The PDK used here is ASAP7 with modified .lib files: the timing, capacitance and power values were changed, while the .lef, .gds and wire RC files are unchanged. All results below are for the modified .lib, and differ from what the original PDK gives.

==> src/rtl/dbg_sba_pkg.sv <==
// Shared types and helpers for the SBA-to-memory bridge.
package dbg_sba_pkg;

  localparam int unsigned MaxAddrW = 64;

  typedef enum logic [1:0] {
    IDLE = 2'd0,
    REQ  = 2'd1,
    WAIT = 2'd2,
    RESP = 2'd3
  } state_e;

  typedef struct packed {
    logic two_beat;
    logic first_lane;
  } beat_plan_t;

  function automatic logic region_hit(input logic [MaxAddrW-1:0] addr,
                                      input logic [MaxAddrW-1:0] base,
                                      input int unsigned         awidth);
    return (addr >> awidth) == (base >> awidth);
  endfunction

endpackage

==> src/rtl/dbg_sba_lane_adapter.sv <==
// Combinational lane select for write data/byte enables and read-data
// replication between the SBA bus and a narrower target word.
module dbg_sba_lane_adapter #(
  parameter int unsigned BusWidth     = 64,
  parameter int unsigned TgtDataWidth = 32
) (
  input  logic                      lane_i,
  input  logic                      two_beat_i,
  input  logic [BusWidth-1:0]       wdata_i,
  input  logic [BusWidth/8-1:0]     be_i,
  input  logic [BusWidth-1:0]       asm_i,
  output logic [TgtDataWidth-1:0]   tgt_wdata_o,
  output logic [TgtDataWidth/8-1:0] tgt_be_o,
  output logic [BusWidth-1:0]       rdata_o
);

  localparam int unsigned BeW  = BusWidth / 8;
  localparam int unsigned TBeW = TgtDataWidth / 8;

  if (BusWidth == 2 * TgtDataWidth) begin : g_split
    assign tgt_wdata_o = lane_i ? wdata_i[BusWidth-1 -: TgtDataWidth] : wdata_i[TgtDataWidth-1:0];
    assign tgt_be_o    = lane_i ? be_i[BeW-1 -: TBeW] : be_i[TBeW-1:0];
    // Single-beat reads mirror the one fetched word into both halves.
    assign rdata_o = two_beat_i ? asm_i :
                     lane_i     ? {2{asm_i[BusWidth-1 -: TgtDataWidth]}} :
                                  {2{asm_i[TgtDataWidth-1:0]}};
  end else begin : g_pass
    assign tgt_wdata_o = wdata_i;
    assign tgt_be_o    = be_i;
    assign rdata_o     = asm_i;
  end

endmodule

==> src/rtl/dbg_sba_mem_bridge.sv <==
// Bridge from the debug module SBA master port to NumTargets memory-like
// targets: region decode, lane/beat splitting, read-only protection, timeout.
module dbg_sba_mem_bridge
  import dbg_sba_pkg::*;
#(
  parameter int unsigned NumTargets    = 2,
  parameter int unsigned AddrWidth     = 64,
  parameter int unsigned BusWidth      = 64,
  parameter int unsigned TgtDataWidth  = 32,
  parameter int unsigned TgtAddrWidth  = 16,
  parameter logic [NumTargets-1:0][AddrWidth-1:0] TgtBase = {64'h0000_0000_0001_0000, 64'h0},
  parameter logic [NumTargets-1:0] TgtReadOnly = '0,
  parameter int unsigned TimeoutCycles = 255
) (
  input  logic                                     clk_i,
  input  logic                                     rst_i,
  input  logic                                     sba_req_i,
  input  logic [AddrWidth-1:0]                     sba_addr_i,
  input  logic                                     sba_we_i,
  input  logic [BusWidth-1:0]                      sba_wdata_i,
  input  logic [BusWidth/8-1:0]                    sba_be_i,
  output logic                                     sba_gnt_o,
  output logic                                     sba_rvalid_o,
  output logic [BusWidth-1:0]                      sba_rdata_o,
  output logic                                     sba_err_o,
  output logic [NumTargets-1:0]                    tgt_req_o,
  output logic                                     tgt_we_o,
  output logic [TgtAddrWidth-1:0]                  tgt_addr_o,
  output logic [TgtDataWidth-1:0]                  tgt_wdata_o,
  output logic [TgtDataWidth/8-1:0]                tgt_be_o,
  input  logic [NumTargets-1:0]                    tgt_gnt_i,
  input  logic [NumTargets-1:0]                    tgt_rvalid_i,
  input  logic [NumTargets-1:0][TgtDataWidth-1:0]  tgt_rdata_i
);

  localparam int unsigned BeW   = BusWidth / 8;
  localparam int unsigned TBeW  = TgtDataWidth / 8;
  localparam int unsigned LaneBit = $clog2(TBeW);
  localparam int unsigned IdxW  = (NumTargets > 1) ? $clog2(NumTargets) : 1;
  localparam int unsigned CntW  = (TimeoutCycles > 255) ? $clog2(TimeoutCycles + 1) : 8;

  state_e                  state_q, state_d;
  logic [TgtAddrWidth-1:0] addr_q, addr_d;
  logic                    we_q, we_d;
  logic [BusWidth-1:0]     wdata_q, wdata_d;
  logic [BeW-1:0]          be_q, be_d;
  logic [IdxW-1:0]         idx_q, idx_d;
  beat_plan_t              plan_q, plan_d;
  logic                    beat_q, beat_d;
  logic                    err_q, err_d;
  logic [CntW-1:0]         cnt_q, cnt_d;
  logic [BusWidth-1:0]     asm_q, asm_d;

  logic                    hit;
  logic [IdxW-1:0]         idx;
  beat_plan_t              plan;
  logic                    cur_lane, active, timeout;
  logic [CntW-1:0]         cnt_inc;
  logic [BusWidth-1:0]     rdata_lane;
  logic [TgtDataWidth-1:0] wdata_lane;
  logic [TBeW-1:0]         be_lane;

  always_comb begin
    hit = 1'b0;
    idx = '0;
    for (int unsigned i = 0; i < NumTargets; i++) begin
      if (!hit && region_hit(MaxAddrW'(sba_addr_i), MaxAddrW'(TgtBase[i]), TgtAddrWidth)) begin
        hit = 1'b1;
        idx = IdxW'(i);
      end
    end
  end

  if (BusWidth == 2 * TgtDataWidth) begin : g_plan
    logic lo_any, hi_any;
    assign lo_any = |sba_be_i[TBeW-1:0];
    assign hi_any = |sba_be_i[BeW-1:TBeW];
    assign plan.two_beat   = lo_any & hi_any;
    assign plan.first_lane = (lo_any | hi_any) ? (hi_any & ~lo_any) : sba_addr_i[LaneBit];
    assign tgt_addr_o = active ? ((addr_q & ~TgtAddrWidth'(BeW - 1)) |
                                  (cur_lane ? TgtAddrWidth'(TBeW) : '0)) : '0;
  end else begin : g_noplan
    assign plan = '0;
    assign tgt_addr_o = active ? (addr_q & ~TgtAddrWidth'(TBeW - 1)) : '0;
  end

  assign cur_lane = plan_q.first_lane | beat_q;
  assign active   = ((state_q == REQ) || (state_q == WAIT)) && !err_q;
  assign cnt_inc  = cnt_q + CntW'(1);
  assign timeout  = (TimeoutCycles != 0) && (cnt_inc == CntW'(TimeoutCycles));

  always_comb begin
    state_d   = state_q;
    addr_d    = addr_q;
    we_d      = we_q;
    wdata_d   = wdata_q;
    be_d      = be_q;
    idx_d     = idx_q;
    plan_d    = plan_q;
    beat_d    = beat_q;
    err_d     = err_q;
    cnt_d     = '0;
    asm_d     = asm_q;
    sba_gnt_o = 1'b0;
    unique case (state_q)
      IDLE: begin
        if (sba_req_i && !rst_i) begin
          sba_gnt_o = 1'b1;
          addr_d    = sba_addr_i[TgtAddrWidth-1:0];
          we_d      = sba_we_i;
          wdata_d   = sba_wdata_i;
          be_d      = sba_be_i;
          idx_d     = idx;
          plan_d    = plan;
          beat_d    = 1'b0;
          asm_d     = '0;
          err_d     = !hit || (sba_we_i && (TgtReadOnly[idx] || (sba_be_i == '0)));
          state_d   = REQ;
        end
      end
      // An error flagged at decode still passes through REQ for one cycle
      // (with tgt_req_o masked) so the response timing matches two cycles.
      REQ: begin
        cnt_d = cnt_inc;
        if (err_q) begin
          state_d = RESP;
          cnt_d   = '0;
        end else if (tgt_gnt_i[idx_q]) begin
          state_d = WAIT;
          cnt_d   = '0;
        end else if (timeout) begin
          state_d = RESP;
          err_d   = 1'b1;
          asm_d   = '0;
          cnt_d   = '0;
        end
      end
      WAIT: begin
        cnt_d = cnt_inc;
        if (tgt_rvalid_i[idx_q]) begin
          cnt_d = '0;
          if (cur_lane) asm_d[BusWidth-1 -: TgtDataWidth] = tgt_rdata_i[idx_q];
          else          asm_d[TgtDataWidth-1:0]           = tgt_rdata_i[idx_q];
          if (plan_q.two_beat && !beat_q) begin
            beat_d  = 1'b1;
            state_d = REQ;
          end else begin
            state_d = RESP;
          end
        end else if (timeout) begin
          state_d = RESP;
          err_d   = 1'b1;
          asm_d   = '0;
          cnt_d   = '0;
        end
      end
      RESP: state_d = IDLE;
      default: state_d = IDLE;
    endcase
  end

  always_ff @(posedge clk_i) begin
    if (rst_i) begin
      state_q <= IDLE;
      addr_q  <= '0;
      we_q    <= 1'b0;
      wdata_q <= '0;
      be_q    <= '0;
      idx_q   <= '0;
      plan_q  <= '0;
      beat_q  <= 1'b0;
      err_q   <= 1'b0;
      cnt_q   <= '0;
      asm_q   <= '0;
    end else begin
      state_q <= state_d;
      addr_q  <= addr_d;
      we_q    <= we_d;
      wdata_q <= wdata_d;
      be_q    <= be_d;
      idx_q   <= idx_d;
      plan_q  <= plan_d;
      beat_q  <= beat_d;
      err_q   <= err_d;
      cnt_q   <= cnt_d;
      asm_q   <= asm_d;
    end
  end

  dbg_sba_lane_adapter #(
    .BusWidth     (BusWidth),
    .TgtDataWidth (TgtDataWidth)
  ) u_lane (
    .lane_i      (cur_lane),
    .two_beat_i  (plan_q.two_beat),
    .wdata_i     (wdata_q),
    .be_i        (be_q),
    .asm_i       (asm_q),
    .tgt_wdata_o (wdata_lane),
    .tgt_be_o    (be_lane),
    .rdata_o     (rdata_lane)
  );

  assign tgt_req_o    = ((state_q == REQ) && !err_q) ? (NumTargets'(1) << idx_q) : '0;
  assign tgt_we_o     = active & we_q;
  assign tgt_wdata_o  = active ? wdata_lane : '0;
  assign tgt_be_o     = active ? be_lane : '0;
  assign sba_rvalid_o = (state_q == RESP);
  assign sba_err_o    = (state_q == RESP) & err_q;
  assign sba_rdata_o  = ((state_q == RESP) && !err_q && !we_q) ? rdata_lane : '0;

endmodule

==> config.mk <==
export PLATFORM = asap7
export DESIGN_NAME = dbg_sba_mem_bridge
export DESIGN_NICKNAME = d
export VERILOG_FILES = /design/src/rtl/dbg_sba_pkg.sv /design/src/rtl/dbg_sba_lane_adapter.sv /design/src/rtl/dbg_sba_mem_bridge.sv
export SDC_FILE = /design/constraint.sdc
export NUM_CORES = 1
export LEC_CHECK = 0
export BC_NLDM_LIB_FILES = /design/modified/asap7sc7p5t_AO_RVT_FF_nldm_211120.lib /design/modified/asap7sc7p5t_INVBUF_RVT_FF_nldm_220122.lib /design/modified/asap7sc7p5t_OA_RVT_FF_nldm_211120.lib /design/modified/asap7sc7p5t_SIMPLE_RVT_FF_nldm_211120.lib /design/modified/asap7sc7p5t_SEQ_RVT_FF_nldm_220123.lib
export BUFFER_PORTS_ARGS = -buffer_cell BUFx2_ASAP7_75t_R
export CAP_MARGIN = 20
export CORE_ASPECT_RATIO = 0.8
export CORE_MARGIN = 1
export CORE_UTILIZATION = 48
export CORNER = BC
export CTS_BUF_LIST = BUFx8_ASAP7_75t_R BUFx16f_ASAP7_75t_R
export CTS_CLUSTER_SIZE = 40
export DETAILED_ROUTE_END_ITERATION = 16
export GPL_ROUTABILITY_DRIVEN = 0
export GPL_TIMING_DRIVEN = 0
export PLACE_DENSITY = 0.85
export SETUP_SLACK_MARGIN = 10.0
export SLEW_MARGIN = 0
export SYNTH_ARGS = -nofsm -noshare
export SYNTH_HDL_FRONTEND = slang
export SYNTH_SLANG_ARGS = --single-unit
==> constraint.sdc <==
# times in ps, capacitances in fF
create_clock -name clk_i -period 280 [get_ports clk_i]
set_input_delay 0 -clock clk_i [delete_from_list [all_inputs] [get_ports clk_i]]
set_output_delay 0 -clock clk_i [all_outputs]
set_load 2 [all_outputs]
==> asap7_excerpts/config.mk <==
# Some lines of asap7/config.mk
# The design's config.mk overrides what is set with ?=.
export DONT_USE_CELLS          = *x1p*_ASAP7* *xp*_ASAP7*
export DONT_USE_CELLS          += SDF* ICG*
export PLACE_DENSITY ?= 0.60
export MIN_ROUTING_LAYER       ?= M2
export MIN_CLK_ROUTING_LAYER   ?= M4
export MAX_ROUTING_LAYER       ?= M7
==> asap7_excerpts/tech.lef <==
# Some lines of asap7/lef/asap7_tech_1x_201209.lef
LAYER M2
  TYPE ROUTING ;
  DIRECTION HORIZONTAL ;
  WIDTH 0.018 ;
  PITCH 0.045 0.036 ;
END M2
LAYER M3
  TYPE ROUTING ;
  DIRECTION VERTICAL ;
  PITCH 0.036 ;
  WIDTH 0.018 ;
END M3
LAYER M4
  TYPE ROUTING ;
  DIRECTION HORIZONTAL ;
  PITCH 0.048 ;
  WIDTH 0.024 ;
END M4
LAYER M5
  TYPE ROUTING ;
  DIRECTION VERTICAL ;
  PITCH 0.048 ;
  WIDTH 0.024 ;
END M5
LAYER M6
  TYPE ROUTING ;
  DIRECTION HORIZONTAL ;
  PITCH 0.064 ;
  WIDTH 0.032 ;
END M6
LAYER M7
  TYPE ROUTING ;
  DIRECTION VERTICAL ;
  PITCH 0.064 ;
  WIDTH 0.032 ;
  TYPE ROUTING ;
  DIRECTION VERTICAL ;
END M7
# Some lines of asap7/lef/asap7sc7p5t_28_R_1x_220121a.lef
SITE asap7sc7p5t
  CLASS CORE ;
  SIZE 0.054 BY 0.270 ;
END asap7sc7p5t
==> asap7_excerpts/setRC.tcl <==
# Some lines of asap7/setRC.tcl
# Resistance in kohm and capacitance in fF, per um of wire. Final timing uses extracted values instead.
set_layer_rc -layer M2 -resistance 4.62311E-02 -capacitance 1.84542E-01
set_layer_rc -layer M3 -resistance 3.63251E-02 -capacitance 1.53955E-01
set_layer_rc -layer M4 -resistance 2.03083E-02 -capacitance 1.89434E-01
set_layer_rc -layer M5 -resistance 1.93005E-02 -capacitance 1.71593E-01
set_layer_rc -layer M6 -resistance 1.18619E-02 -capacitance 1.76146E-01
set_layer_rc -layer M7 -resistance 1.25311E-02 -capacitance 1.47030E-01
set_wire_rc -signal -resistance 3.23151E-02 -capacitance 1.73323E-01
set_wire_rc -clock -resistance 5.13971E-02 -capacitance 1.44549E-01
==> asap7_excerpts/modified/cells.lib <==
/* modified .lib (not the original values) */
/* An excerpt, not the whole library; the values are the modified ones that the flow read. Cells:
   for some kinds of gate, the type with the most instances after synthesis of run 1. It also covers
   part of the worst setup path after synthesis of run 1. Some of that path's arcs have their delay
   table, with only the index points near the path's slews and loads. Of an arc's conditions, only
   those that set its delay on the path are kept. Further tables are examples, with their first few
   index points only. Units and nominal conditions, the same in each file, are given once. Other
   cells, attributes and tables are omitted. */
/* /design/modified/asap7sc7p5t_AO_RVT_FF_nldm_211120.lib (modified) */
library (asap7sc7p5t_AO_RVT_FF_nldm_211120) {
  delay_model : table_lookup;
  capacitive_load_unit (1,ff);
  leakage_power_unit : "1pW";
  time_unit : "1ps";
  voltage_unit : "1V";
  nom_voltage : 0.77;
  lu_table_template (delay_template_7x7_x1) {
    variable_1 : input_net_transition;
    variable_2 : total_output_net_capacitance;
  }
  cell (AO21x1_ASAP7_75t_R) {
    area : 0.08748;
    leakage_power () {
      value : 123.843;
    }
    pin (Y) {
      direction : output;
      function : "(A1 * A2) + (B)";
    }
    pin (A1) {
      direction : input;
      capacitance : 0.76261;
      rise_capacitance : 0.76261;
      fall_capacitance : 0.752264;
    }
    pin (A2) {
      direction : input;
      capacitance : 0.780033;
      rise_capacitance : 0.780033;
      fall_capacitance : 0.779821;
    }
    pin (B) {
      direction : input;
      capacitance : 0.780389;
      rise_capacitance : 0.770986;
      fall_capacitance : 0.780389;
    }
  }
  cell (AO221x2_ASAP7_75t_R) {
    area : 0.16038;
    pin (Y) {
      direction : output;
      function : "(A1 * A2) + (B1 * B2) + (C)";
      timing () {
        related_pin : "C";
        timing_sense : positive_unate;
        timing_type : combinational;
        when : "(A1 * !A2 * B1 * !B2)";
        cell_fall (delay_template_7x7_x1) {
          index_1 ("10, 20");
          index_2 ("2.88, 5.76");
          values ( \
            "25.8287, 29.9565", \
            "27.7927, 31.923" \
          );
        }
      }
    }
    pin (A1) {
      direction : input;
      capacitance : 0.644451;
      rise_capacitance : 0.635535;
      fall_capacitance : 0.644451;
    }
    pin (A2) {
      direction : input;
      capacitance : 0.601998;
      rise_capacitance : 0.59942;
      fall_capacitance : 0.601998;
    }
    pin (B1) {
      direction : input;
      capacitance : 0.701874;
      rise_capacitance : 0.701765;
      fall_capacitance : 0.701874;
    }
    pin (B2) {
      direction : input;
      capacitance : 0.660671;
      rise_capacitance : 0.660671;
      fall_capacitance : 0.654902;
    }
    pin (C) {
      direction : input;
      capacitance : 0.656818;
      rise_capacitance : 0.647843;
      fall_capacitance : 0.656818;
    }
  }
}
/* /design/modified/asap7sc7p5t_INVBUF_RVT_FF_nldm_220122.lib (modified) */
library (asap7sc7p5t_INVBUF_RVT_FF_nldm_211120) {
  lu_table_template (delay_template_7x7_x1) {
    variable_1 : input_net_transition;
    variable_2 : total_output_net_capacitance;
  }
  cell (BUFx2_ASAP7_75t_R) {
    area : 0.0729;
    leakage_power () {
      value : 132.207;
    }
    pin (Y) {
      direction : output;
      function : "A";
    }
    pin (A) {
      direction : input;
      capacitance : 0.542419;
      rise_capacitance : 0.542419;
      fall_capacitance : 0.542104;
    }
  }
  cell (BUFx3_ASAP7_75t_R) {
    area : 0.08748;
    pin (Y) {
      direction : output;
      function : "A";
      timing () {
        related_pin : "A";
        timing_sense : positive_unate;
        timing_type : combinational;
        cell_fall (delay_template_7x7_x1) {
          index_1 ("20, 40");
          index_2 ("5.76, 11.52, 23.04");
          values ( \
            "31.582, 38.7525, 52.2856", \
            "38.7826, 46.0942, 59.6915" \
          );
        }
      }
    }
    pin (A) {
      direction : input;
      capacitance : 0.651902;
      rise_capacitance : 0.651764;
      fall_capacitance : 0.651902;
    }
  }
  cell (INVx1_ASAP7_75t_R) {
    area : 0.04374;
    leakage_power () {
      value : 87.4114;
    }
    pin (Y) {
      direction : output;
      function : "!A";
      timing () {
        related_pin : "A";
        timing_sense : negative_unate;
        timing_type : combinational;
        cell_rise (delay_template_7x7_x1) {
          index_1 ("5, 10, 20");
          index_2 ("0.72, 1.44");
          values ( \
            "6.07471, 8.38454", \
            "7.80342, 10.3514", \
            "10.2499, 13.6344" \
          );
        }
      }
    }
    pin (A) {
      direction : input;
      capacitance : 0.622182;
      rise_capacitance : 0.622147;
      fall_capacitance : 0.622182;
    }
  }
}
/* /design/modified/asap7sc7p5t_OA_RVT_FF_nldm_211120.lib (modified) */
library (asap7sc7p5t_OA_RVT_FF_nldm_211120) {
  lu_table_template (delay_template_7x7_x1) {
    variable_1 : input_net_transition;
    variable_2 : total_output_net_capacitance;
  }
  power_lut_template (power_template_7x7_x1) {
    variable_1 : input_transition_time;
    variable_2 : total_output_net_capacitance;
  }
  cell (OA211x2_ASAP7_75t_R) {
    area : 0.11664;
    leakage_power () {
      value : 190.075;
    }
    pin (Y) {
      direction : output;
      function : "(A1 * B * C) + (A2 * B * C)";
      timing () {
        related_pin : "C";
        timing_sense : positive_unate;
        timing_type : combinational;
        when : "(A1 * A2 * B)";
        cell_fall (delay_template_7x7_x1) {
          index_1 ("10, 20, 40");
          index_2 ("1.44, 2.88");
          values ( \
            "24.37, 26.8501", \
            "27.1586, 29.6428", \
            "33.1891, 35.675" \
          );
        }
      }
      internal_power () {
        related_pin : "C";
        when : "(!A1 * A2 * B)";
        rise_power (power_template_7x7_x1) {
          index_1 ("5, 10, 20");
          index_2 ("1.44, 2.88");
          values ( \
            "0.353132, 0.362363", \
            "0.349857, 0.358776", \
            "0.345792, 0.353327" \
          );
        }
      }
    }
    pin (A1) {
      direction : input;
      capacitance : 0.622341;
      rise_capacitance : 0.617135;
      fall_capacitance : 0.622341;
    }
    pin (A2) {
      direction : input;
      capacitance : 0.655982;
      rise_capacitance : 0.655577;
      fall_capacitance : 0.655982;
    }
    pin (B) {
      direction : input;
      capacitance : 0.50257;
      rise_capacitance : 0.50257;
      fall_capacitance : 0.494835;
    }
    pin (C) {
      direction : input;
      capacitance : 0.51435;
      rise_capacitance : 0.51435;
      fall_capacitance : 0.505013;
    }
  }
}
/* /design/modified/asap7sc7p5t_SIMPLE_RVT_FF_nldm_211120.lib (modified) */
library (asap7sc7p5t_SIMPLE_RVT_FF_nldm_250407) {
  lu_table_template (delay_template_7x7) {
    variable_1 : input_net_transition;
    variable_2 : total_output_net_capacitance;
  }
  power_lut_template (power_template_7x7) {
    variable_1 : input_transition_time;
    variable_2 : total_output_net_capacitance;
  }
  cell (AND2x4_ASAP7_75t_R) {
    area : 0.1458;
    cell_leakage_power : 411.262;
    leakage_power () {
      value : 411.262;
    }
    pin (Y) {
      direction : output;
      function : "(A * B)";
      timing () {
        related_pin : "B";
        timing_sense : positive_unate;
        timing_type : combinational;
        cell_rise (delay_template_7x7) {
          index_1 ("10, 20");
          index_2 ("2.88, 5.76, 11.52");
          values ( \
            "18.7626, 21.7781, 26.9999", \
            "21.8822, 24.9155, 30.1357" \
          );
        }
      }
    }
    pin (A) {
      direction : input;
      capacitance : 0.981612;
      rise_capacitance : 0.981612;
      fall_capacitance : 0.961942;
    }
    pin (B) {
      direction : input;
      capacitance : 0.945951;
      rise_capacitance : 0.944272;
      fall_capacitance : 0.945951;
    }
  }
  cell (NAND2x1_ASAP7_75t_R) {
    area : 0.08748;
    cell_leakage_power : 134.362;
    leakage_power () {
      value : 134.362;
    }
    pin (Y) {
      direction : output;
      function : "(!A) + (!B)";
      timing () {
        related_pin : "A";
        timing_sense : negative_unate;
        timing_type : combinational;
        cell_rise (delay_template_7x7) {
          index_1 ("5, 10");
          index_2 ("0.72, 1.44, 2.88");
          values ( \
            "11.71, 14.7334, 20.6104", \
            "14.1849, 17.2264, 23.1435" \
          );
        }
      }
      internal_power () {
        related_pin : "B";
        rise_power (power_template_7x7) {
          index_1 ("5, 10");
          index_2 ("0.72, 1.44");
          values ( \
            "0.383308, 0.41908", \
            "0.3496, 0.380635" \
          );
        }
      }
    }
    pin (A) {
      direction : input;
      capacitance : 0.981872;
      rise_capacitance : 0.981872;
      fall_capacitance : 0.951232;
    }
    pin (B) {
      direction : input;
      capacitance : 0.9833;
      rise_capacitance : 0.981835;
      fall_capacitance : 0.9833;
    }
  }
  cell (NOR2x1_ASAP7_75t_R) {
    area : 0.08748;
    cell_leakage_power : 127.527;
    leakage_power () {
      value : 127.527;
    }
    pin (Y) {
      direction : output;
      function : "(!A * !B)";
      timing () {
        related_pin : "A";
        timing_sense : negative_unate;
        timing_type : combinational;
        cell_rise (delay_template_7x7) {
          index_1 ("5, 10, 20");
          index_2 ("0.72, 1.44, 2.88");
          values ( \
            "7.68816, 9.82867, 14.0152", \
            "9.06912, 11.278, 15.4855", \
            "10.8482, 13.4818, 18.157" \
          );
        }
      }
    }
    pin (A) {
      direction : input;
      capacitance : 0.980496;
      rise_capacitance : 0.947475;
      fall_capacitance : 0.980496;
    }
    pin (B) {
      direction : input;
      capacitance : 0.993771;
      rise_capacitance : 0.993771;
      fall_capacitance : 0.992007;
    }
  }
  cell (OR3x1_ASAP7_75t_R) {
    area : 0.08748;
    cell_leakage_power : 201.675;
    leakage_power () {
      value : 201.675;
    }
    pin (Y) {
      direction : output;
      function : "(A) + (B) + (C)";
      timing () {
        related_pin : "A";
        timing_sense : positive_unate;
        timing_type : combinational;
        cell_rise (delay_template_7x7) {
          index_1 ("5, 10");
          index_2 ("0.72, 1.44, 2.88");
          values ( \
            "9.58611, 11.5835, 15.3272", \
            "10.9365, 12.9364, 16.6873" \
          );
        }
      }
    }
    pin (A) {
      direction : input;
      capacitance : 0.581789;
      rise_capacitance : 0.581789;
      fall_capacitance : 0.580696;
    }
    pin (B) {
      direction : input;
      capacitance : 0.545736;
      rise_capacitance : 0.535299;
      fall_capacitance : 0.545736;
    }
    pin (C) {
      direction : input;
      capacitance : 0.575179;
      rise_capacitance : 0.563515;
      fall_capacitance : 0.575179;
    }
  }
  cell (TIELOx1_ASAP7_75t_R) {
    area : 0.04374;
    cell_leakage_power : 3.64806;
    leakage_power () {
      value : 3.64806;
    }
    pin (L) {
      direction : output;
      function : "0";
    }
  }
  cell (XOR2x2_ASAP7_75t_R) {
    area : 0.16038;
    cell_leakage_power : 342.252;
    leakage_power () {
      value : 342.252;
    }
    pin (Y) {
      direction : output;
      function : "(A * !B) + (!A * B)";
      timing () {
        related_pin : "A";
        timing_sense : non_unate;
        timing_type : combinational;
        cell_rise (delay_template_7x7) {
          index_1 ("5, 10");
          index_2 ("1.44, 2.88");
          values ( \
            "31.451, 34.9709", \
            "33.4488, 36.9744" \
          );
        }
      }
    }
    pin (A) {
      direction : input;
      capacitance : 1.29457;
      rise_capacitance : 1.19433;
      fall_capacitance : 1.29457;
    }
    pin (B) {
      direction : input;
      capacitance : 1.40626;
      rise_capacitance : 1.40626;
      fall_capacitance : 1.39776;
    }
  }
}
/* /design/modified/asap7sc7p5t_SEQ_RVT_FF_nldm_220123.lib (modified) */
library (asap7sc7p5t_SEQ_RVT_FF_nldm_220123) {
  lu_table_template (delay_template_7x7) {
    variable_1 : input_net_transition;
    variable_2 : total_output_net_capacitance;
  }
  power_lut_template (passive_power_template_7x1) {
    variable_1 : input_transition_time;
  }
  cell (DFFHQNx1_ASAP7_75t_R) {
    area : 0.2916;
    leakage_power () {
      value : 265.228;
    }
    pin (QN) {
      direction : output;
      function : "IQN";
      timing () {
        related_pin : "CLK";
        timing_sense : non_unate;
        timing_type : rising_edge;
        cell_fall (delay_template_7x7) {
          index_1 ("5, 10, 20");
          index_2 ("0.72, 1.44, 2.88");
          values ( \
            "50.2648, 55.8308, 64.8422", \
            "52.6438, 58.2147, 67.2282", \
            "56.8792, 62.4516, 71.4556" \
          );
        }
      }
    }
    pin (CLK) {
      direction : input;
      capacitance : 0.50635;
      rise_capacitance : 0.501926;
      fall_capacitance : 0.50635;
      internal_power () {
        when : "(!D * !QN)";
        fall_power (passive_power_template_7x1) {
          index_1 ("5, 10");
          values ( \
            "0.839429, 0.832653" \
          );
        }
      }
    }
    pin (D) {
      direction : input;
      capacitance : 0.602709;
      rise_capacitance : 0.602709;
      fall_capacitance : 0.600678;
    }
    ff (IQN,IQNN) {
      clocked_on : "CLK";
      next_state : "!D";
    }
  }
}
(results with the modified .lib)
Use of the excerpt's cells after synthesis of run 1

Instances and area:

| cell                          | number | area (um^2) |
|---|---|---|
| DFFHQNx1                      | 165    | 48.114 |
| INVx1                         | 110    | 4.811 |
| NAND2x1                       | 109    | 9.535 |
| OA211x2                       | 104    | 12.131 |
| AO21x1                        | 71     | 6.211 |
| AND2x4                        | 61     | 8.894 |
| BUFx2                         | 59     | 4.301 |
| OR3x1                         | 43     | 3.762 |
| NOR2x1                        | 20     | 1.750 |
| BUFx3                         | 16     | 1.400 |
| XOR2x2                        | 2      | 0.321 |
| AO221x2                       | 1      | 0.160 |
| TIELOx1                       | 1      | 0.044 |
| types not in the excerpt (23) | 330    | 38.550 |
| total                         | 1,092  | 139.983 |

Slew, load and delay along the worst setup path after synthesis of run 1

OpenSTA, ideal clock, no wires.

Path type: flip-flop to flip-flop
Clock arrival at the launching flip-flop: 0.0 ps

Arc by arc:

| cell     | timing arc | edges      | input transition (ps) | output load (fF) | cell delay (ps) | output arrival (ps) |
|---|---|---|---|---|---|---|
| DFFHQNx1 | CLK->QN    | rise->fall | 0.0                   | 1.27             | 52.2            | 52.2 |
| BUFx3    | A->Y       | fall->fall | 25.4                  | 6.57             | 34.6            | 86.7 |
| AND2x2   | A->Y       | fall->fall | 21.6                  | 3.44             | 28.1            | 114.9 |
| AO221x2  | C->Y       | fall->fall | 14.8                  | 4.71             | 29.4            | 144.2 |
| OA211x2  | C->Y       | fall->fall | 16.1                  | 2.44             | 27.8            | 172.0 |
| BUFx12f  | A->Y       | fall->fall | 11.7                  | 9.86             | 23.3            | 195.3 |
| BUFx12f  | A->Y       | fall->fall | 12.8                  | 14.55            | 25.7            | 221.0 |
| OAI22x1  | B1->Y      | fall->rise | 16.3                  | 0.94             | 10.3            | 231.3 |
| AND2x4   | B->Y       | rise->rise | 19.3                  | 0.60             | 19.3            | 250.6 |

Arrival: 250.6 ps
Data required time: 256.4 ps
Path slack: 5.8 ps

(results with the modified .lib)
==> impl_metrics.tcl, run 1 <==
set metrics [dict create \
    crit_fanout 8 \
    synth_comb_area_leader "compound AO/OA/AOI/OAI gates" \
    stdcell_count 2232 \
    start_kind "flop" \
    seq_power_share_pct 27.5 \
    failed_checks "negative hold slack, negative setup slack" \
    wl_per_cell_um 3.38 \
    grt_max_degree 19 \
    fin_crit_sh_pct 124 \
    syn_area_um2 140 \
    drv_slew 0 \
    synth-seq-area-share_pct 34.4 \
    grt_pass1_vias 14100 \
    clk_pin_slew_ps 19 \
    yosys_warnings 1 \
    dp_cells 1529 \
    holdWs_ps -5.76 \
    final_nets 2315 \
    setup_violations 276 \
    end_kind "flop" \
    finalInstanceArea_um2 249 \
    skew_ps 11.3 \
    clk_latency_ps 96 \
    antenna_cells 0 \
    num_rows 56 \
    hold_path_end "asm_q[5]$_SDFFE_PP0P_" \
    worstSetupPathType "reg2reg" \
    cts_buffers 17 \
    root_buffer "BUFx8" \
    worst_slack_ps -67.3 \
    slowest_stage "DFFHQNx1" \
    post_route_cells_drive_above_1_share_pct 69.9 \
    maxCapViolCount 0 \
    hold_path.class "in2reg" \
    dpl_cell_area_um2 167 \
    period_needed_ps 347 \
    ys.flop_type "DFFHQNx1" \
    slowest_delay_ps 63 \
    hold_viol 5 \
    outcome "finished with violations" \
    grt.overflow.total 0 \
    async_reset_ff_share_pct 0 \
    drtPass1Iterations 6 \
    p_int_mw 3.30 \
    hold_start "tgt_rdata_i[37]" \
    max_slew_margin_pct 75.6 \
    irDropWorstVdd_mv 9.48 \
    drtAntennaViolNets 0 \
    synth_compound_area_share_pct 31.4 \
    io_pins 330 \
    synth_seq_cells 165 \
    reg2reg_from "state_q[1]$_SDFFE_PP0P_" \
    portBuffers 324 \
    cts_max_path_buffers 2 \
    p_sw_share_pct 26.2 \
    die_y_um 17.3 \
    synth-simple-area-share_pct 23.0 \
    p_switching_mw 1.17 \
    drc 0 \
    p_per_area_mw_per_mm2 17900 \
    whs_path_depth 7 \
    initial_core_util_pct 48.6 \
    grt_usage_pct 16.8 \
    viasPerCell 8.06 \
    multi_input_area_um2 79.1 \
    synth_fa_ha_area_share_pct 0 \
    comb_power_share_pct 37.7 \
    synth_xor_area_share_pct 0.229 \
    h-tree-depth 4 \
    m3_length_mm 3.63 \
    totalWireLength_mm 7.56 \
    worst_slew_pin_slew_ps 78.1 \
    dp_slack_ps -19.4 \
    dieArea_um2 364 \
    m4_length_mm 1.26 \
    drtIter0Drc 443 \
    path_delay_family "buffers and inverters" \
    seqCellArea_um2 48.1 \
    vias 18000 \
    reg2reg_to "asm_q[20]$_SDFFE_PP0P_" \
    die_w_um 21.1 \
    fillCellCount 675 \
    cts_tree "done" \
    r2r_slack_ps -67 \
    place_hpwl_mm 2.97 \
    p_clk_share_pct 34.8 \
    crit_arrival_ps 427 \
    grt_pass1_wl_mm 7.71 \
    required_ps 360 \
    crit_path_cell_trace "BUFx6f, BUFx3, BUFx6f, AND3x4, AO221x2, OA211x2, BUFx12f, BUFx12f, OAI22x1, AND2x4" \
    reg2reg_depth 10 \
    path_depth 10 \
    wl_m2_mm 1.87 \
    leakagePower_nw 332 \
    syn_inst 1092 \
    core_region_area_um2 288 \
    area_growth_pct 78.2 \
    ys_types 36 \
    rsz0062_at_grt "true" \
    finalSetupTns_ps -13318 \
    cts.sinks 165 \
    crit_buf_inv 5 \
    syn_avg_cell_area_um2 0.128 \
    max_freq_mhz 2880 \
]
==> cell usage in the layout (no fill, tap or decap), types with 2 or more instances in the layout <==
master,n
OAI22x1,64
INVx4,2
BUFx6f,152
OAI21x1,51
BUFx3,37
NAND2x1,90
INVx5,4
BUFx16f,16
AO32x1,3
NOR2x1,8
INVx3,2
NAND2x2,21
TIELOx1,2
INVx1,110
AND2x4,67
AND2x2,48
BUFx2,822
INVx6,2
OR3x1,43
XOR2x2,2
OR4x1,13
CKINVDCx8,5
NOR2x2,13
OA211x2,104
CKINVDCx6p67,2
BUFx4f,11
DFFHQNx1,164
OR5x1,4
BUFx4,2
OA21x2,88
AO21x1,71
BUFx12f,67
AOI21x1,4
AND3x4,2
OR2x2,2
AND3x1,9
BUFx5,2
==> worst register-to-register path: cells and delay by family (launching register included) <==
family,cells,stage delay [ps]
AOI/OAI and AO/OA,3,76
buffers and inverters,5,141
DFF,1,63
and+or+nand+nor,2,51
==> registers in the layout, summed over array words and instances, names as in the netlist <==
signal / count
we_q: 1
cnt_q: 8
be_q: 8
err_q: 1
beat_q: 1
addr_q: 13
asm_q: 64
state_q: 2
plan_q: 2
idx_q: 1
wdata_q: 64
==> cell usage after synthesis (16+ instances only) <==
| cell type | count | area [um^2] |
|---|---|---|
| DFFHQNx1 | 165 | 48.1 |
| INVx1 | 110 | 4.81 |
| NAND2x1 | 109 | 9.54 |
| OA211x2 | 104 | 12.1 |
| OA21x2 | 88 | 8.98 |
| AO21x1 | 71 | 6.21 |
| OAI22x1 | 64 | 9.33 |
| AND2x4 | 61 | 8.89 |
| BUFx2 | 59 | 4.30 |
| AND2x2 | 52 | 4.55 |
| OAI21x1 | 51 | 5.95 |
| OR3x1 | 43 | 3.76 |
| NOR2x1 | 20 | 1.75 |
| BUFx3 | 16 | 1.40 |
==> power groups by stage <==
stage               Clock (mW)  Combinational (mW)  Sequential (mW)
global route              1.56                1.69             1.23
global placement             0               0.920             1.24
floorplan                    0               0.722             1.24
finish                    1.56                1.69             1.23
detailed placement           0               0.926             1.24
CTS                       1.50                1.21             1.21
==> how the worst max path moves through the flow <==
stage	slack [ps]	start	to
6_report	-67	state_q[1]$_SDFFE_PP0P_	asm_q[20]$_SDFFE_PP0P_
5_1_grt	-70	state_q[1]$_SDFFE_PP0P_	tgt_addr_o[8]
4_1_cts	-48	plan_q[0]$_SDFFE_PP0P_	tgt_wdata_o[31]
3_5_place_dp	-19	idx_q$_SDFFE_PP0P_	asm_q[20]$_SDFFE_PP0P_
3_3_place_gp	-17	idx_q$_SDFFE_PP0P_	asm_q[20]$_SDFFE_PP0P_
2_1_floorplan	7	idx_q$_SDFFE_PP0P_	asm_q[12]$_SDFFE_PP0P_
==> metrics by stage <==
step	power [mW]	util, %
final	4.47	86.5
after global routing	4.48	86.5
after CTS	3.92	74.4
after detailed placement	2.17	57.9
after global placement	2.16	57.9
after floorplan	1.96	-
==> routing by layer <==
layer	track usage, %	part of all wire [%]
M6	0	0.26
M7	0.342	0.42
M3	35.5	48
M5	6.73	9.8
M4	6.26	17
M2	33.3	25
==> area by class of cell <==
type	count	share of cell area, %
Multi-Input combinational cell	713	31.7
Buffer	100	6.59
Sequential cell	165	19.3
Tap cell	112	1.31
Clock buffer	17	2.13
Inverter	114	2.09
Timing Repair Buffer	993	35.4
Tie cell	2	0.0351
Clock inverter	15	1.44
Timing Repair inverter	1	0.0351
==> cells by family after synthesis <==
logic type,Yosys count
buffers and inverters,215
AOI/OAI and AO/OA,388
and+or+nand+nor,321
xor gates and xnor gates,2
other,1
DFF,165
==> what timing repair did <==
| action | in CTS | in global routing |
|---|---|---|
| gates resized for setup | 412 | 253 |
| gates cloned | 20 | 25 |
| setup buffers | 19 | 19 |
| endpoints found under the hold margin | 165 | 104 |
| pin swaps | 73 | 68 |
| endpoints found under the setup margin | 182 | 269 |
| hold buffers | 321 | 269 |
No activity file was read; power rests on OpenSTA's default activity.
==> inputs of run 2 (changes only) <==
--- a/config.mk
+++ b/config.mk
@@ -12,11 +12,11 @@
 export CORE_MARGIN = 1
 export CORE_UTILIZATION = 48
 export CORNER = BC
-export CTS_BUF_LIST = BUFx8_ASAP7_75t_R BUFx16f_ASAP7_75t_R
 export CTS_CLUSTER_SIZE = 40
 export DETAILED_ROUTE_END_ITERATION = 16
 export GPL_ROUTABILITY_DRIVEN = 0
 export GPL_TIMING_DRIVEN = 0
+export MAX_ROUTING_LAYER = M5
 export PLACE_DENSITY = 0.85
 export SETUP_SLACK_MARGIN = 10.0
 export SLEW_MARGIN = 0
(results with the modified .lib)
==> run 2 against run 1 <==
Effect of this change: the flow finishes with violations (negative setup slack); non-clock buffer count is 53 higher; sequential share of layout area hardly changed; register-to-register slack gained 7 ps; cell area fell by 0.20%; maximum frequency fell by 3.8%; hold slack better by 9.0 ps; highest routed layer is now M5.
==> impl_metrics.tcl, run 2 (same netlist as run 1, synthesis figures left out) <==
set metrics [dict create \
    required_ps 280 \
    rsz0062_at_grt "true" \
    crit_fanout 5 \
    p_per_area_mw_per_mm2 16400 \
    wl_m2_mm 1.94 \
    max_freq_mhz 2770 \
    reg2reg_depth 10 \
    max_slew_margin_pct 74.1 \
    slowest_delay_ps 73 \
    post_route_cells_drive_above_1_share_pct 70.3 \
    grt_pass1_vias 14200 \
    drtPass1Iterations 7 \
    vias 18000 \
    dpl_cell_area_um2 167 \
    path_depth 7 \
    drc 0 \
    dieArea_um2 364 \
    grt.overflow.total 0 \
    stdcell_count 2283 \
    fin_crit_sh_pct 129 \
    clk_latency_ps 99 \
    area_growth_pct 77.8 \
    cts_buffers 17 \
    irDropWorstVdd_mv 9.07 \
    worst_slack_ps -81.0 \
    crit_buf_inv 4 \
    num_rows 56 \
    slowest_stage "DFFHQNx1" \
    use_m3_pct 36.5 \
    portBuffers 324 \
    end_kind "primary output" \
    skew_ps 6.30 \
    crit_path_cell_trace "BUFx6f, NOR2x2, AND3x4, BUFx12f, BUFx6f, OA211x2, BUFx6f" \
    cts_tree "done" \
    initial_core_util_pct 48.6 \
    wl_per_cell_um 3.25 \
    grt_usage_pct 22.8 \
    m3_length_mm 3.61 \
    viasPerCell 7.88 \
    dp_cells 1529 \
    start_kind "flop" \
    setup_violations 265 \
    crit_arrival_ps 361 \
    grt_pass1_wl_mm 7.99 \
    path_common_cell "BUFx6f" \
    hold_viol 0 \
    final_nets 2366 \
    outcome "finished with violations" \
    h-tree-depth 4 \
    drtIter0Drc 455 \
    hold_path.class "in2reg" \
    cts.sinks 165 \
    top_regs "asm_q (64), wdata_q (64), addr_q (13)" \
    layout_common_cells "BUFx2, DFFHQNx1, BUFx6f, INVx1, OA211x2" \
    use_m2_pct 35.8 \
    io_pins 330 \
    final_common_cell "BUFx2" \
    die_w_um 21.1 \
    totalWireLength_mm 7.42 \
    leakagePower_nw 325 \
    m4_length_mm 1.19 \
    grt_max_degree 19 \
    grt.busiest_layer "M3" \
    maxCapViolCount 0 \
    die_y_um 17.3 \
    finalInstanceArea_um2 249 \
    failed_checks "negative setup slack" \
    path_delay_family "buffers and inverters" \
    cts_max_path_buffers 2 \
    worstSetupPathType "reg2out" \
    drtAntennaViolNets 0 \
    grt_use_m4_pct 6.00 \
    place_hpwl_mm 2.97 \
    root_buffer "BUFx4" \
    finalSetupTns_ps -12294 \
    period_needed_ps 361 \
    whs_path_depth 7 \
    clk_pin_slew_ps 25 \
    drv_slew 0 \
    core_region_area_um2 288 \
    worst_slew_pin_slew_ps 82.9 \
    antenna_cells 0 \
]
[run 2: cell count changes in the layout (fill, tap and decap cells not counted), sizes merged]
cell | previous run | this run
BUF | 1110 | 1164
AND2 | 115 | 114
INV | 121 | 119
[run 2: path summary, 6_finish.rpt]
kind	start	to	slack [ps]
setup / recovery	state_q[0]$_SDFFE_PP0P_	sba_rdata_o[16]	-81
hold / removal	sba_wdata_i[57]	wdata_q[57]$_SDFFE_PP0P_	3
setup reg to reg	state_q[1]$_SDFFE_PP0P_	asm_q[22]$_SDFFE_PP0P_	-60
hold reg to reg	wdata_q[62]$_SDFFE_PP0P_	wdata_q[62]$_SDFFE_PP0P_	64
[run 2: worst reg2reg max path: cells and delay by family (launching register included)]
kind	cells	stage delay (ps)
buffers and inverters	5	139
AND/OR/NAND/NOR	2	49
AO/OA/AOI/OAI	3	75
flip-flops	1	65
[run 2: metrics by stage]
step | power, mW | setup WS, ps | utilization [%] | hold slack (ps)
after global placement | 2.16 | -17.0 | 57.9 | 15.4
after CTS | 3.70 | -56.8 | 75.6 | -59.3
after global routing | 4.11 | -81.5 | 86.4 | 0.466
final | 4.09 | -81.0 | 86.4 | 3.19
after detailed placement | 2.17 | -19.5 | 57.9 | 15.5
after floorplan | 1.96 | 6.96 | - | -1.84
[run 2: where the power goes]
part | switching (mW) | internal (mW)
Clock | 0.458 | 0.716
Sequential | 0.0702 | 1.15
Combinational | 0.577 | 1.11
Total | 1.11 | 2.98
[run 2: what timing repair did]
item,in CTS,in global routing
endpoints found under the hold margin,165,137
setup endpoints to repair,182,278
hold buffers,326,313
pin swaps,102,24
resized for setup,472,131
setup buffers,31,11
cloned,31,14
[run 2: area by class of cell]
class	instances	area, um^2
Timing Repair Buffer	1046	89.9
Multi-Input combinational cell	712	78.8
Sequential cell	165	48.1
Fill cell	641	39.3
Buffer	100	16.4
Inverter	114	5.22
Clock buffer	18	3.60
Clock inverter	14	3.51
Tap cell	112	3.27
Tie cell	2	0.0875
[run 2: routing by layer]
layer / vias up / part of all wire [%]
M1: 5863 / -
M2: 8990 / 26
M3: 2483 / 49
M4: 660 / 16
M5: 0 / 9.0
M6: 0 / 0
M7: - / 0
==> inputs of run 3 (changes only) <==
--- a/config.mk
+++ b/config.mk
@@ -8,7 +8,6 @@
 export BC_NLDM_LIB_FILES = /design/modified/asap7sc7p5t_AO_RVT_FF_nldm_211120.lib /design/modified/asap7sc7p5t_INVBUF_RVT_FF_nldm_220122.lib /design/modified/asap7sc7p5t_OA_RVT_FF_nldm_211120.lib /design/modified/asap7sc7p5t_SIMPLE_RVT_FF_nldm_211120.lib /design/modified/asap7sc7p5t_SEQ_RVT_FF_nldm_220123.lib
 export BUFFER_PORTS_ARGS = -buffer_cell BUFx2_ASAP7_75t_R
 export CAP_MARGIN = 20
-export CORE_ASPECT_RATIO = 0.8
 export CORE_MARGIN = 1
 export CORE_UTILIZATION = 48
 export CORNER = BC
(results with the modified .lib)
==> run 3 against run 2 <==
Effect of this change: largest cell class unchanged; clock power is 14% higher; sequential power about the same; critical endpoint is now sba_rdata_o[11]; non-clock buffer count is 33 lower; sequential share of layout area is 0.51 points higher; the flow finishes with violations (negative hold slack, negative setup slack).
==> impl_metrics.tcl, run 3 (same netlist as run 1, synthesis figures left out) <==
set metrics [dict create \
    layout_common_cells "BUFx2, DFFHQNx1, BUFx6f, INVx1, OA211x2" \
    p_switching_mw 1.04 \
    clk_pin_slew_ps 22 \
    outcome "finished with violations" \
    viasPerCell 7.52 \
    p_sw_share_pct 25.0 \
    finalPower_mw 4.15 \
    num_rows 62 \
    h-tree-depth 4 \
    vias 17000 \
    crit_path_cell_trace "BUFx6f, NOR2x2, AND3x4, BUFx12f, BUFx12f, OA211x2, BUFx6f" \
    max_slew_margin_pct 75.9 \
    end_kind "primary output" \
    comb_power_share_pct 38.6 \
    max_freq_mhz 2880 \
    maxCapViolCount 0 \
    setup_violations 264 \
    root_buffer "BUFx4" \
    slowest_delay_ps 65 \
    grt.overflow.total 0 \
    dieArea_um2 364 \
    crit_arrival_ps 347 \
    hold_viol 2 \
    p_per_area_mw_per_mm2 17100 \
    grt_usage_pct 18.8 \
    skew_ps 11.4 \
    slowest_stage "DFFHQNx1" \
    die_y_um 19.1 \
    wl_per_cell_um 2.91 \
    fillCellCount 823 \
    seq_power_share_pct 29.3 \
    clk_latency_ps 101 \
    grt_pass1_vias 13000 \
    finalSetupTns_ps -10695 \
    die_w_um 19.1 \
    top_regs "asm_q (64), wdata_q (64), addr_q (13)" \
    drtAntennaViolNets 0 \
    path_delay_family "buffers and inverters" \
    crit_fanout 5 \
    leakagePower_nw 312 \
    p_clk_share_pct 32.0 \
    cts.sinks 165 \
    reg2reg_from "state_q[1]$_SDFFE_PP0P_" \
    final_nets 2334 \
    worst_slack_ps -67.5 \
    initial_core_util_pct 49.2 \
    totalWireLength_mm 6.60 \
    area_growth_pct 73.2 \
    cts_buffers 17 \
    post_route_cells_drive_above_1_share_pct 69.1 \
    hold_path.class "in2reg" \
    hold_start "tgt_gnt_i[1]" \
    portBuffers 324 \
    worstSetupPathType "reg2out" \
    final_common_cell "BUFx2" \
    cts_max_path_buffers 2 \
    worst_slew_pin_slew_ps 77.3 \
    antenna_cells 0 \
    crit_buf_inv 4 \
    drc 0 \
    fin_crit_sh_pct 124 \
    failed_checks "negative hold slack, negative setup slack" \
    grt_pass1_wl_mm 6.69 \
    start_kind "flop" \
    drtPass1Iterations 4 \
    core_region_area_um2 285 \
    place_hpwl_mm 2.83 \
    drtIter0Drc 473 \
    grt_max_degree 18 \
    io_pins 330 \
    holdWs_ps -1.35 \
    p_int_mw 3.11 \
    rsz0062_at_grt "true" \
    irDropWorstVdd_mv 10.1 \
    crit_path_start "state_q[1]$_SDFFE_PP0P_" \
    cts_tree "done" \
    required_ps 280 \
    period_needed_ps 347 \
    drv_slew 0 \
]
-- run 3: cell types whose count changed in the layout (fill, tap and decap cells not counted), moves of 4 or more --
| cell | previous run | this run |
|---|---|---|
| BUFx3 | 44 | 70 |
| NOR2x1 | 14 | 19 |
| NAND2x1 | 91 | 102 |
| NAND2x2 | 20 | 9 |
| BUFx2 | 886 | 845 |
| BUFx12f | 57 | 34 |
| AND2x2 | 46 | 50 |
| NOR2x2 | 7 | 2 |
| BUFx4f | 4 | 8 |
-- run 3: cell type report --
class                           instances  area (um^2)  share of cell area [%]
Buffer                                 99         13.7                    5.64
Clock buffer                           22         4.83                    1.99
Clock inverter                         10         2.68                    1.11
Inverter                              114         5.19                    2.14
Multi-Input combinational cell        713         77.7                    32.1
Sequential cell                       165         48.1                    19.8
Tap cell                              124         3.62                    1.49
Tie cell                                2       0.0875                  0.0361
Timing Repair Buffer                 1014         86.5                    35.7
-- run 3: timing repair --
| item | CTS | global route |
|---|---|---|
| setup endpoints to repair | 182 | 183 |
| resized for setup | 218 | 338 |
| hold endpoints to repair | 165 | 111 |
| hold buffers | 320 | 290 |
| cloned | 11 | 26 |
| setup buffers | 10 | 36 |
| pin swaps | 3 | 70 |
-- run 3: power by group through the flow --
stage	Combinational, mW	Clock (mW)	Sequential [mW]
after floorplan	0.722	0	1.24
after global placement	0.916	0	1.24
after detailed placement	0.922	0	1.24
after CTS	1.19	1.30	1.20
after global routing	1.62	1.35	1.22
final	1.60	1.33	1.22
-- run 3: final timing paths --
kind	endpoint	slack (ps)	cells past startpoint
hold reg to reg	be_q[7]$_SDFFE_PP0P_	64	2
hold / removal	state_q[1]$_SDFFE_PP0P_	-1	8
setup reg to reg	asm_q[8]$_SDFFE_PP0P_	-51	10
setup / recovery	sba_rdata_o[11]	-67	7
-- run 3: worst reg2reg max path, delay by kind of cell (launching register included) --
kind | cells | stage delay, ps
AO/OA/AOI/OAI | 2 | 37
AND/OR/NAND/NOR | 3 | 76
flip-flops | 1 | 65
buffers and inverters | 5 | 135
-- run 3: through the flow --
stage | cell area [um^2] | instances | utilization (%) | worst slack, ps
after floorplan | 140 | 1093 | - | 6.96
after global placement | 167 | 1541 | 58.8 | -17.5
after detailed placement | 167 | 1541 | 58.8 | -17.5
after CTS | 205 | 1914 | 72.1 | -54.9
after global routing | 242 | 2263 | 85.2 | -73.5
final | 242 | 2263 | 85.2 | -67.5
-- run 3: routing by layer --
| layer | GRT usage (%) | wire length, um | vias up | part of all wire [%] |
|---|---|---|---|---|
| M7 | - | 0 | - | 0 |
| M6 | - | 0 | 0 | 0 |
| M5 | 4.60 | 510 | 0 | 7.7 |
| M4 | 4.71 | 813 | 475 | 12 |
| M3 | 31.5 | 3520 | 1989 | 53 |
| M2 | 29.0 | 1750 | 8745 | 27 |
| M1 | - | - | 5800 | - |
